### src/rtl/conv_sequencer.sv
// conv_sequencer: frame-level control for the KxK convolver datapath.
// Loads weights, streams raster pixels, tracks windows through the pipe.
module conv_sequencer #(
    parameter int KERN_DIM   = 5,
    parameter int DATA_WIDTH = 16,
    parameter int IMG_W      = 32,
    parameter int IMG_H      = 32,
    parameter int DP_LAT     = 3
) (
    input  logic                                 clk,
    input  logic                                 rstn,
    input  logic                                 start,
    output logic                                 busy,
    output logic                                 done,
    input  logic                                 w_valid,
    output logic                                 w_ready,
    output logic                                 w_we,
    output logic [$clog2(KERN_DIM*KERN_DIM)-1:0] w_addr,
    input  logic                                 px_valid,
    output logic                                 px_ready,
    output logic                                 px_we,
    output logic                                 win_valid,
    output logic                                 dp_ce,
    output logic                                 out_valid,
    input  logic                                 out_ready,
    output logic [$clog2(IMG_H)-1:0]             out_row,
    output logic [$clog2(IMG_W)-1:0]             out_col
);

    localparam int NW  = KERN_DIM * KERN_DIM;
    localparam int WAW = $clog2(NW);
    localparam int RW  = $clog2(IMG_H);
    localparam int CW  = $clog2(IMG_W);

    // Data words never pass through here; the width only sizes the parent.
    if (DATA_WIDTH > 0) begin : g_dw_ok
    end

    typedef enum logic [2:0] {
        IDLE,
        LOAD_W,
        STREAM,
        DRAIN,
        DONE
    } state_t;

    state_t          state;
    state_t          nstate;
    logic [WAW-1:0]  wcnt;
    logic [RW-1:0]   r;
    logic [CW-1:0]   c;
    logic            last_px;
    logic [DP_LAT-1:0] vld;
    logic [RW-1:0]   prow [DP_LAT];
    logic [CW-1:0]   pcol [DP_LAT];

    // Handshake strobes and the global stall enable.
    always_comb begin
        dp_ce     = ~out_valid | out_ready;
        w_we      = w_valid & w_ready;
        px_we     = px_valid & px_ready;
        last_px   = (r == RW'(IMG_H - 1)) && (c == CW'(IMG_W - 1));
        win_valid = px_we
                  & (r >= RW'(KERN_DIM - 1))
                  & (c >= CW'(KERN_DIM - 1));
        w_addr    = wcnt;
        out_valid = vld[DP_LAT-1];
        out_row   = prow[DP_LAT-1];
        out_col   = pcol[DP_LAT-1];
    end

    // State register.
    always_ff @(posedge clk or negedge rstn) begin
        if (!rstn) begin
            state <= IDLE;
        end else begin
            state <= nstate;
        end
    end

    // Next-state and per-state handshake outputs.
    always_comb begin
        nstate   = state;
        busy     = 1'b1;
        done     = 1'b0;
        w_ready  = 1'b0;
        px_ready = 1'b0;
        unique case (state)
            IDLE: begin
                busy = 1'b0;
                if (start) nstate = LOAD_W;
            end
            LOAD_W: begin
                w_ready = 1'b1;
                if (w_valid && wcnt == WAW'(NW - 1)) nstate = STREAM;
            end
            STREAM: begin
                px_ready = dp_ce;
                if (px_valid && dp_ce && last_px) nstate = DRAIN;
            end
            DRAIN: begin
                if (vld == '0) nstate = DONE;
            end
            DONE: begin
                done   = 1'b1;
                nstate = IDLE;
            end
            default: nstate = IDLE;
        endcase
    end

    // Weight index and raster position counters.
    always_ff @(posedge clk or negedge rstn) begin
        if (!rstn) begin
            wcnt <= '0;
            r    <= '0;
            c    <= '0;
        end else if (state == IDLE && start) begin
            wcnt <= '0;
            r    <= '0;
            c    <= '0;
        end else begin
            if (w_we) wcnt <= wcnt + 1'b1;
            if (px_we) begin
                if (c == CW'(IMG_W - 1)) begin
                    c <= '0;
                    r <= r + 1'b1;
                end else begin
                    c <= c + 1'b1;
                end
            end
        end
    end

    // Valid/coordinate pipe mirroring the datapath latency; frozen on stall.
    always_ff @(posedge clk or negedge rstn) begin
        if (!rstn) begin
            vld <= '0;
            for (int i = 0; i < DP_LAT; i++) begin
                prow[i] <= '0;
                pcol[i] <= '0;
            end
        end else if (dp_ce) begin
            vld[0] <= win_valid;
            if (win_valid) begin
                prow[0] <= r - RW'(KERN_DIM - 1);
                pcol[0] <= c - CW'(KERN_DIM - 1);
            end
            for (int i = 1; i < DP_LAT; i++) begin
                vld[i]  <= vld[i-1];
                prow[i] <= prow[i-1];
                pcol[i] <= pcol[i-1];
            end
        end
    end

endmodule

### config.mk
export PLATFORM = asap7
export DESIGN_NAME = conv_sequencer
export DESIGN_NICKNAME = d
export VERILOG_FILES = /design/src/rtl/conv_sequencer.sv
export SDC_FILE = /design/constraint.sdc
export NUM_CORES = 1
export LEC_CHECK = 0
export ABC_AREA = 1
export BUFFER_PORTS_ARGS = -buffer_cell BUFx2_ASAP7_75t_R
export CAP_MARGIN = 20
export CELL_PAD_IN_SITES_DETAIL_PLACEMENT = 0
export CELL_PAD_IN_SITES_GLOBAL_PLACEMENT = 1
export CORE_ASPECT_RATIO = 0.75
export CORE_MARGIN = 2.5
export CORE_UTILIZATION = 25
export CORNER = TC
export DETAILED_ROUTE_END_ITERATION = 7
export PLACE_DENSITY_LB_ADDON = 0.1
export SETUP_SLACK_MARGIN = 2.0
export SYNTH_ARGS = -nofsm -noshare
export SYNTH_HDL_FRONTEND = slang
export SYNTH_SLANG_ARGS = --single-unit
### constraint.sdc
# times in ps, capacitances in fF
create_clock -name clk -period 700 [get_ports clk]
set_clock_uncertainty 15 [all_clocks]
set_input_delay 35 -clock clk [delete_from_list [all_inputs] [get_ports clk]]
set_output_delay 35 -clock clk [all_outputs]
set_load 5 [all_outputs]
==> metrics, run 1 <==
outcome complete, no violations; crit-path max FO 16; max-slew violations 0; fmax 2.359 GHz; die width 19.68 µm; worst slew pin tran 193.4 ps; row cnt 40; Die Span Y 16.01 µm; CORE AREA 158.0 µm²; Synth Warn # 1; Non-Filler Instances 429; CP required 650 ps; Vias 2,498; clock buffer depth 2; Post-route DRC 0; CP Capture Type output port; critical path arrival 374 ps; Hold Crit Class in2reg; post-route ant nets 0; CTS tree done; Avg Cell Area, Syn 0.1439 µm²; Final nets 355; Ports 30; total track usage 0.03182; TritonRoute pass-1 iters 2; H-tree depth 2; max_slew headroom 0.3958; post-synthesis async set-or-reset flop share 1.000; Leakage 32.40 nW; ant diodes 0; Seq/Total Area, Yosys 0.4782; CP Class reg2out; layout cell share with drive strength beyond 1 0.1977; grt ovf 0; clock sinks 51; area of the die 315.2 µm²; Synth area leader DFFASRHQNx1; Port Buffers 29; power per cell area 6933 nW/µm²; 1st-iter DRT viols 67; vias in the first global route 2,255; synth top area cells DFFASRHQNx1 48%, OAI21x1 8.1%, NAND2x1 6.7%; # setup viols final 0; # resized after CTS 0; fin crit share 0.6056; drt via density 5.823; Setup TNS 0 ps; most common cell in the netlist DFFASRHQNx1; wire length per cell 1.858 µm; CTS Buf Count 5; Mapped Cells 281; first-pass GRT wire length 1.269 mm; synth-to-layout area growth 13.88%; Yosys reg bits 51; Final HPWL DP 593 µm; # hold bufs at CTS 1; routed wire length 797 µm; clk root buf BUFx4; clk slew on worst S/H paths 29 ps; synthesized area 40.43 µm²; max-cap violations 0; RSZ-0062 raised after global routing no; top cell type's share of synthesized area 0.4782; maximum vdd drop 1.755 mV; Cell variety after synth 29; Worst-Skew Late Latency 60 ps; Fin. Hold Viols 0; initial core utilization 0.2558; R2R Setup Slk 360 ps; crit path time final 423.9 ps; RD Place Congestion 0.5158; Startpoint Class flip-flop; Top FF cell, synth DFFASRHQNx1; # placed instances 421; Post-synth top cells 51 x DFFASRHQNx1, 34 x INVx1, 31 x NAND2x1; pin count of the biggest net entering global routing 52; setup bufs post-CTS 0
cells by family after synthesis:
group	after synthesis	share of synthesized area
xor+xnor	6	0.02380
other cells	1	0.001082
simple gates	101	0.2387
flops	51	0.4782
buf+inv	59	0.09160
compound gates	63	0.1666
final timing paths:
path | start | end | cells after the start
worst max-delay path | vld[2] | win_valid | 5
min in group asynchronous | rstn | w_addr[0] | 3
worst max register to register | vld[2] | vld[0] | 6
max in group asynchronous | rstn | w_addr[4] | 3
worst min-delay path | out_ready | pcol[8] | 3
worst min register to register | prow[14] | prow[9] | 1
area by class of cell:
class	instances	area (µm²)
flip-flops and latches	51	19.33
well taps	80	2.333
fillers	797	112.0
multi-input cells	170	17.35
tie cells	51	2.231
inverters	38	1.764
clock buffers	5	0.5103
repair buffers	32	2.362
clock inverters	2	0.1604
report_power, final:
part / total [mW] / internal, mW / switching, mW
Sequential: 0.140 / 0.114 / 0.0263
Combinational: 0.136 / 0.0508 / 0.0854
Clock: 0.0430 / 0.0144 / 0.0286
placed cells by master, fill, tap and decap left out:
cell type / count
INVx3: 1
OR4x1: 2
OAI22x1: 1
NOR2x1: 29
NOR3x1: 3
TIEHIx1: 51
INVx2: 3
AO21x1: 18
AOI21x1: 8
OAI21x1: 28
OR3x1: 14
XNOR2x2: 2
NOR2x2: 3
INVx1: 34
OA21x2: 7
AO21x2: 1
BUFx2: 30
INVx5: 1
DFFASRHQNx1: 51
INVx4: 1
XOR2x2: 4
NAND3x1: 2
AND4x1: 1
NAND2x2: 4
BUFx4: 5
BUFx3: 2
NAND2x1: 31
AND3x1: 7
AND2x2: 5
sequential cells by signal, summed over array words and instances, names as in the netlist:
name,flops
pcol,10
prow,10
c,5
out_col,5
out_row,5
r,5
w_addr,5
state,3
vld,3
critical path, cell delays in order, from the launching register on:
cell and delay (ps):
DFFASRHQNx1 110, OAI21x1 37, INVx1 20, NAND2x2 40
NOR2x2 54, BUFx2 46
metrics by stage:
stage	instance area (µm²)	total power, mW	setup WS, ps	hold WS (ps)	utilization
after floorplan	42.62	0.2639	428.7	-1.163	-
after global placement	45.30	0.2821	347.1	43.20	0.2866
after detailed placement	45.30	0.2816	342.1	42.33	0.2866
after CTS	46.04	0.3244	270.8	1.539	0.2913
after global routing	46.04	0.3348	254.3	2.214	0.2913
final	46.04	0.3192	276.1	4.113	0.2913
layer usage:
layer,vias to the layer above,global-route usage,routed length [µm]
M7,-,0,0
M5,0,0.009288,20
M3,81,0.05052,329
M6,0,0,0
M2,1431,0.08434,393
M4,24,0.01269,54
M1,962,-,-
Power figures use the tool's default switching activity.
==> run 2, diff against run 1 <==
--- a/config.mk
+++ b/config.mk
@@ -5,7 +5,7 @@
 export SDC_FILE = /design/constraint.sdc
 export NUM_CORES = 1
 export LEC_CHECK = 0
-export ABC_AREA = 1
+export ABC_AREA = 0
 export BUFFER_PORTS_ARGS = -buffer_cell BUFx2_ASAP7_75t_R
 export CAP_MARGIN = 20
 export CELL_PAD_IN_SITES_DETAIL_PLACEMENT = 0
==> constraint.sdc (replaced) <==
# times in ps, capacitances in fF
create_clock -name clk -period 410 [get_ports clk]
set_clock_uncertainty 15 [all_clocks]
set_input_delay 20.5 -clock clk [delete_from_list [all_inputs] [get_ports clk]]
set_output_delay 20.5 -clock clk [all_outputs]
set_load 5 [all_outputs]
==> metrics, run 2 <==
CTS tree done; crit-path max FO 11 (-5); CTS Buf Count 5 (unchanged); clk slew on worst S/H paths 31 ps (+2 ps); critical path's largest stage delay 96 ps (-13 ps); Final HPWL DP 513.5 µm (-13%); top flop regs pcol: 10 flops, prow: 10 flops; synth top area cells DFFASRHQNx1 52%, NAND2x1 5.5%, AND2x2 4.5%; critical path arrival 339 ps (-35 ps); Avg Cell Area, Syn 0.1503 µm² (+4.5%); most common cell in the netlist DFFASRHQNx1; 1st-iter DRT viols 77 (+15%); Ports 30 (unchanged); drt via density 5.997 (+3.0%); post-route ant nets 0 (unchanged); ant diodes 0 (unchanged); initial core utilization 0.2576 (+0.001840); synthesized area 36.83 µm² (-8.9%); row cnt 38 (-5.0%); Synth Warn # 1 (unchanged); Port Buffers 29 (unchanged); Post-synth top cells 51 x DFFASRHQNx1, 27 x INVx1, 23 x NAND2x1; grt ovf 0 (unchanged); die width 19.02 µm (-3.4%); RD Place Congestion 0.5095 (-1.2%); fin crit share 0.9134; CP Capture Type output port; max-slew violations 0 (unchanged); RSZ-0062 raised after global routing no; Worst path top cell family by delay simple AND/OR/NAND/NOR gates; layout cell share with drive strength beyond 1 0.2921 (+0.09436); CP required 375 ps (-276 ps); Vias 2,345 (-6.1%); clock sinks 51 (unchanged); outcome complete, no violations; Fin. Hold Viols 0 (unchanged); routed wire length 743 µm (-6.8%); simple-gate share of the synthesized area 0.2181 (-0.02060); clk root buf BUFx4; Setup TNS 0 ps (unchanged); Leakage 30.01 nW (-7.4%); path length in cells of the critical path 4 (-1); Post-route DRC 0 (unchanged); Worst path slowest cell DFFASRHQNx1; most frequent cells in the layout 51 x DFFASRHQNx1, 51 x TIEHIx1, 32 x BUFx2, 27 x INVx1, 23 x NAND2x1; max-cap violations 0 (unchanged); crit path cell chain NAND2x1 -> OR5x1 -> INVx2 -> BUFx2; CP Class reg2out; compound-gate portion of the synthesized area 0.1492 (-0.01736); setup bufs post-CTS 0 (unchanged); max_slew headroom 0.2723 (-0.1234); vias in the first global route 2,147 (-4.8%); # resized after CTS 0 (unchanged); pin count of the biggest net entering global routing 52 (unchanged); power per cell area 8379 nW/µm² (+21%); r2r worst-path depth 5 (-1); Seq/Total Area, Yosys 0.5249 (+0.04676); combinational family with the most area after synthesis simple AND/OR/NAND/NOR gates; Synth area leader DFFASRHQNx1; CP bufs+invs 2 (unchanged); post-synthesis adder-cell area fraction 0 (unchanged); first-pass GRT wire length 1.171 mm (-7.7%); hold_ws 2.693 ps (-1.420 ps); worst slew pin tran 232.8 ps (+39.50 ps); CORE AREA 142.9 µm² (-9.6%); wire length per cell 1.900 µm (+2.3%); XOR/XNOR Fraction of Synth Area 0.02613 (+0.002327); area of the die 294.9 µm² (-6.4%); Cell variety after synth 29 (unchanged); fmax 2.670 GHz; total track usage 0.03136 (-0.0004603); H-tree depth 2 (unchanged); Worst-Skew Late Latency 61 ps (about the same); crit path time final 374.5 ps; # setup viols final 0 (unchanged); Startpoint Class flip-flop; clock buffer depth 2 (unchanged); Final nets 320 (-9.9%); Yosys reg bits 51 (unchanged); Top FF cell, synth DFFASRHQNx1; synth-to-layout area growth 16.47%; Die Span Y 15.51 µm (-3.1%); TritonRoute pass-1 iters 2 (unchanged); top cell type's share of synthesized area 0.5249 (+0.04676); Mapped Cells 245 (-13%); maximum vdd drop 1.796 mV (+2.4%); Hold Crit Class in2async; post-synthesis async set-or-reset flop share 1.000 (unchanged)
==> run 2: cell count changes after synthesis, moves of 5 or more <==
cell / change
AND3x1: +6
AO21x1: -11
OAI21x1: -20
NOR2x1: -25
INVx1: -7
AND2x2: +14
NAND2x1: -8
AOI21x1: +6
OR3x1: -5
OR5x1: +7
OA21x2: +8
==> run 2: logic make-up after synthesis <==
logic type	count (synthesis)
xor+xnor	6
other cells	1
simple gates	87
flops	51
buf+inv	50
compound gates	50
==> run 2: final cells by class <==
class,count,area (µm²)
clock buffers,6,0.6853
clock inverters,2,0.1895
fillers,683,100.0
inverters,28,1.239
multi-input cells,143,14.49
flip-flops and latches,51,19.33
well taps,76,2.216
tie cells,51,2.231
repair buffers,34,2.508
==> run 2: through the flow <==
stage | instance area [µm²] | total power [mW] | util | instances | setup WS [ps]
finish | 42.89 | 0.3594 | 0.3001 | 391 | 35.52
CTS | 42.89 | 0.3661 | 0.3001 | 391 | 32.39
floorplan | 39.02 | 0.2586 | - | 295 | 130.9
detailed placement | 41.80 | 0.2804 | 0.2924 | 380 | 93.09
global placement | 41.80 | 0.2809 | 0.2924 | 380 | 93.78
global route | 42.89 | 0.3765 | 0.3001 | 391 | 19.86
==> run 2: metal layers <==
metal,track usage,part of all wire,vias to the layer above,wire [µm]
M4,0.01996,0.096,24,71
M5,0.01025,0.027,0,20
M2,0.07257,0.45,1339,337
M7,0,0,-,0
M3,0.05229,0.42,96,313
M1,-,-,886,-
M6,0,0,0,0
==> run 2: timing repair <==
action / in CTS / in global routing
hold buffers: 3 / 0
setup endpoints to repair: 0 / 0
endpoints found under the hold margin: 54 / 0
==> run 2: path summary, 6_finish.rpt <==
path / start / end / slack, ps
worst max-delay path: state[2] / win_valid / 36
worst min-delay path: rstn / out_row[2] / 3
worst max register to register: state[2] / prow[10] / 90
worst min register to register: prow[10] / prow[5] / 40
max in group asynchronous: rstn / prow[9] / 332
min in group clk: px_valid / c[4] / 6
==> run 2: report_power, final <==
part	total, mW	switching (mW)	internal [mW]
sequential	0.161	0.0211	0.140
clock	0.0842	0.0511	0.0332
combinational	0.114	0.0645	0.0492
total	0.359	0.137	0.223
==> run 3, diff against run 2 <==
--- a/config.mk
+++ b/config.mk
@@ -12,7 +12,7 @@
 export CELL_PAD_IN_SITES_GLOBAL_PLACEMENT = 1
 export CORE_ASPECT_RATIO = 0.75
 export CORE_MARGIN = 2.5
-export CORE_UTILIZATION = 25
+export CORE_UTILIZATION = 30
 export CORNER = TC
 export DETAILED_ROUTE_END_ITERATION = 7
 export PLACE_DENSITY_LB_ADDON = 0.1
==> metrics, run 3 (synthesized netlist as in run 2, its figures left out) <==
most frequent cells in the layout 51 x DFFASRHQNx1, 51 x TIEHIx1, 33 x BUFx2, 27 x INVx1, 23 x NAND2x1; Internal 0.2259 mW (+1.4%); 1st-iter DRT viols 53 (-31%); Hold Crit Class in2reg; CTS Buf Count 5 (unchanged); crit path time final 379.9 ps (+5.466 ps); pin count of the biggest net entering global routing 52 (unchanged); hold_sp w_valid; fill cell count 603 (-12%); row cnt 34 (-11%); first-pass GRT wire length 1.114 mm (-4.9%); ant diodes 0 (unchanged); routed wire length 696 µm (-6.3%); clk slew on worst S/H paths 28 ps (-3 ps); Die Span Y 14.60 µm (-5.9%); Port Buffers 29 (unchanged); max-slew violations 0 (unchanged); Setup TNS 0 ps (unchanged); max-cap violations 0 (unchanged); clk root buf BUFx4; post-route ant nets 0 (unchanged); Worst R2R Start vld[2]; M4 WL post-DR 75 µm (+5.6%); Post-route DRC 0 (unchanged); CP Class reg2out; Final HPWL DP 508.1 µm (-1.1%); RD Place Congestion 0.5150 (+1.1%); Sw Share 0.3718 (-0.008571); Vias 2,329 (-0.68%); CTS tree done; area of the die 259.7 µm² (-12%); area occupied by multi-input gates 14.49 µm² (unchanged); worst slew pin tran 244.6 ps (+11.72 ps); RSZ-0062 raised after global routing no; CP required 375 ps (about the same); crit path cell chain NOR2x1 -> INVx1 -> BUFx6f -> BUFx2; DRT M2 WL 305 µm (-9.5%); Critical Path Start vld[2]; max_slew headroom 0.2357 (-0.03664); register share of total power 0.449 (about the same); Worst path slowest cell DFFASRHQNx1; outcome complete, no violations; Ports 30 (unchanged); Worst-Skew Late Latency 59 ps (-2 ps); setup bufs post-CTS 0 (unchanged); die width 17.79 µm (-6.4%); drt via density 6.081 (+1.4%); synth-to-layout area growth 15.99%; Non-Filler Instances 383 (-2.0%); total track usage 0.03323 (+0.001871); WL M3 294 µm (-6.1%); critical path arrival 344 ps (+5 ps); Leakage 30.18 nW (+0.59%); clock share of power 0.233 (about the same); TritonRoute pass-1 iters 4 (+2); clock buffer depth 2 (unchanged); Startpoint Class flip-flop; power per cell area 8417 nW/µm² (+0.46%); Sequential Area 19.33 µm² (unchanged); wire length per cell 1.817 µm (-4.4%); Net Switching 0.1337 mW (-2.2%); fmax 2.632 GHz (-1.4%); # setup viols final 0 (unchanged); CORE AREA 117.0 µm² (-18%); Top Metal Used M5; Fin. Hold Viols 0 (unchanged); critical path's largest stage delay 79 ps (-17 ps); H-tree depth 2 (unchanged); Final nets 320 (unchanged); Comb power frac 0.318 (+0.002); clock sinks 51 (unchanged); grt ovf 0 (unchanged); top flop regs pcol: 10 flops, prow: 10 flops; layout cell share with drive strength beyond 1 0.2921 (unchanged); initial core utilization 0.3148 (+0.05715); fin crit share 0.9267 (+0.01333); # placed instances 372 (-2.1%); crit-path max FO 28 (+17); maximum vdd drop 1.456 mV (-19%); vias in the first global route 2,092 (-2.6%); CP Capture Type output port
## run 3: power by group through the flow
stage / combinational, mW / sequential [mW] / clock [mW]
final: 0.114 / 0.161 / 0.0837
after global routing: 0.121 / 0.163 / 0.0903
after CTS: 0.116 / 0.162 / 0.0869
after detailed placement: 0.116 / 0.165 / 0
after global placement: 0.115 / 0.166 / 0
after floorplan: 0.0994 / 0.159 / 0
## run 3: metal layers
layer | vias to the layer above | track usage
M7 | - | 0
M6 | 0 | 0
M5 | 0 | 0.008909
M4 | 23 | 0.02008
M3 | 110 | 0.05775
M2 | 1310 | 0.07638
M1 | 886 | -
## run 3: layout make-up
| type | count | area share |
|---|---|---|
| tie cells | 51 | 0.05222 |
| inverters | 28 | 0.02901 |
| multi-input cells | 143 | 0.3392 |
| well taps | 68 | 0.04642 |
| repair buffers | 34 | 0.06007 |
| flip-flops and latches | 51 | 0.4526 |
| clock inverters | 1 | 0.002048 |
| clock buffers | 7 | 0.01843 |
## run 3: final timing paths
check	endpoint	cells past startpoint	slack (ps)
max in group asynchronous	r[0]	3	311
min in group asynchronous	w_addr[1]	3	10
hold reg to reg	pcol[5]	1	41
setup / recovery	dp_ce	4	30
hold / removal	state[1]	5	3
setup reg to reg	out_row[2]	5	94
## run 3: through the flow
step | hold slack, ps | total power, mW | setup slack [ps] | util | area (µm²)
2_1_floorplan | -15.66 | 0.2586 | 130.9 | - | 39.02
4_1_cts | 0.7355 | 0.3646 | 23.95 | 0.3645 | 42.65
5_1_grt | 0.9384 | 0.3744 | 6.172 | 0.3652 | 42.72
6_report | 3.068 | 0.3596 | 30.05 | 0.3652 | 42.72
3_5_place_dp | 44.99 | 0.2810 | 93.88 | 0.3558 | 41.63
3_3_place_gp | 45.33 | 0.2811 | 96.60 | 0.3558 | 41.63
## run 3: critical path, delay by kind of cell, from the launching register on
| family | cells | cell delay [ps] |
|---|---|---|
| simple gates | 1 | 49 |
| flops | 1 | 79 |
| buf+inv | 3 | 144 |
## run 3: what timing repair did
action                    CTS  global route
gates resized for setup     0             0
hold buffers                2             1
hold endpoints to repair   52             1
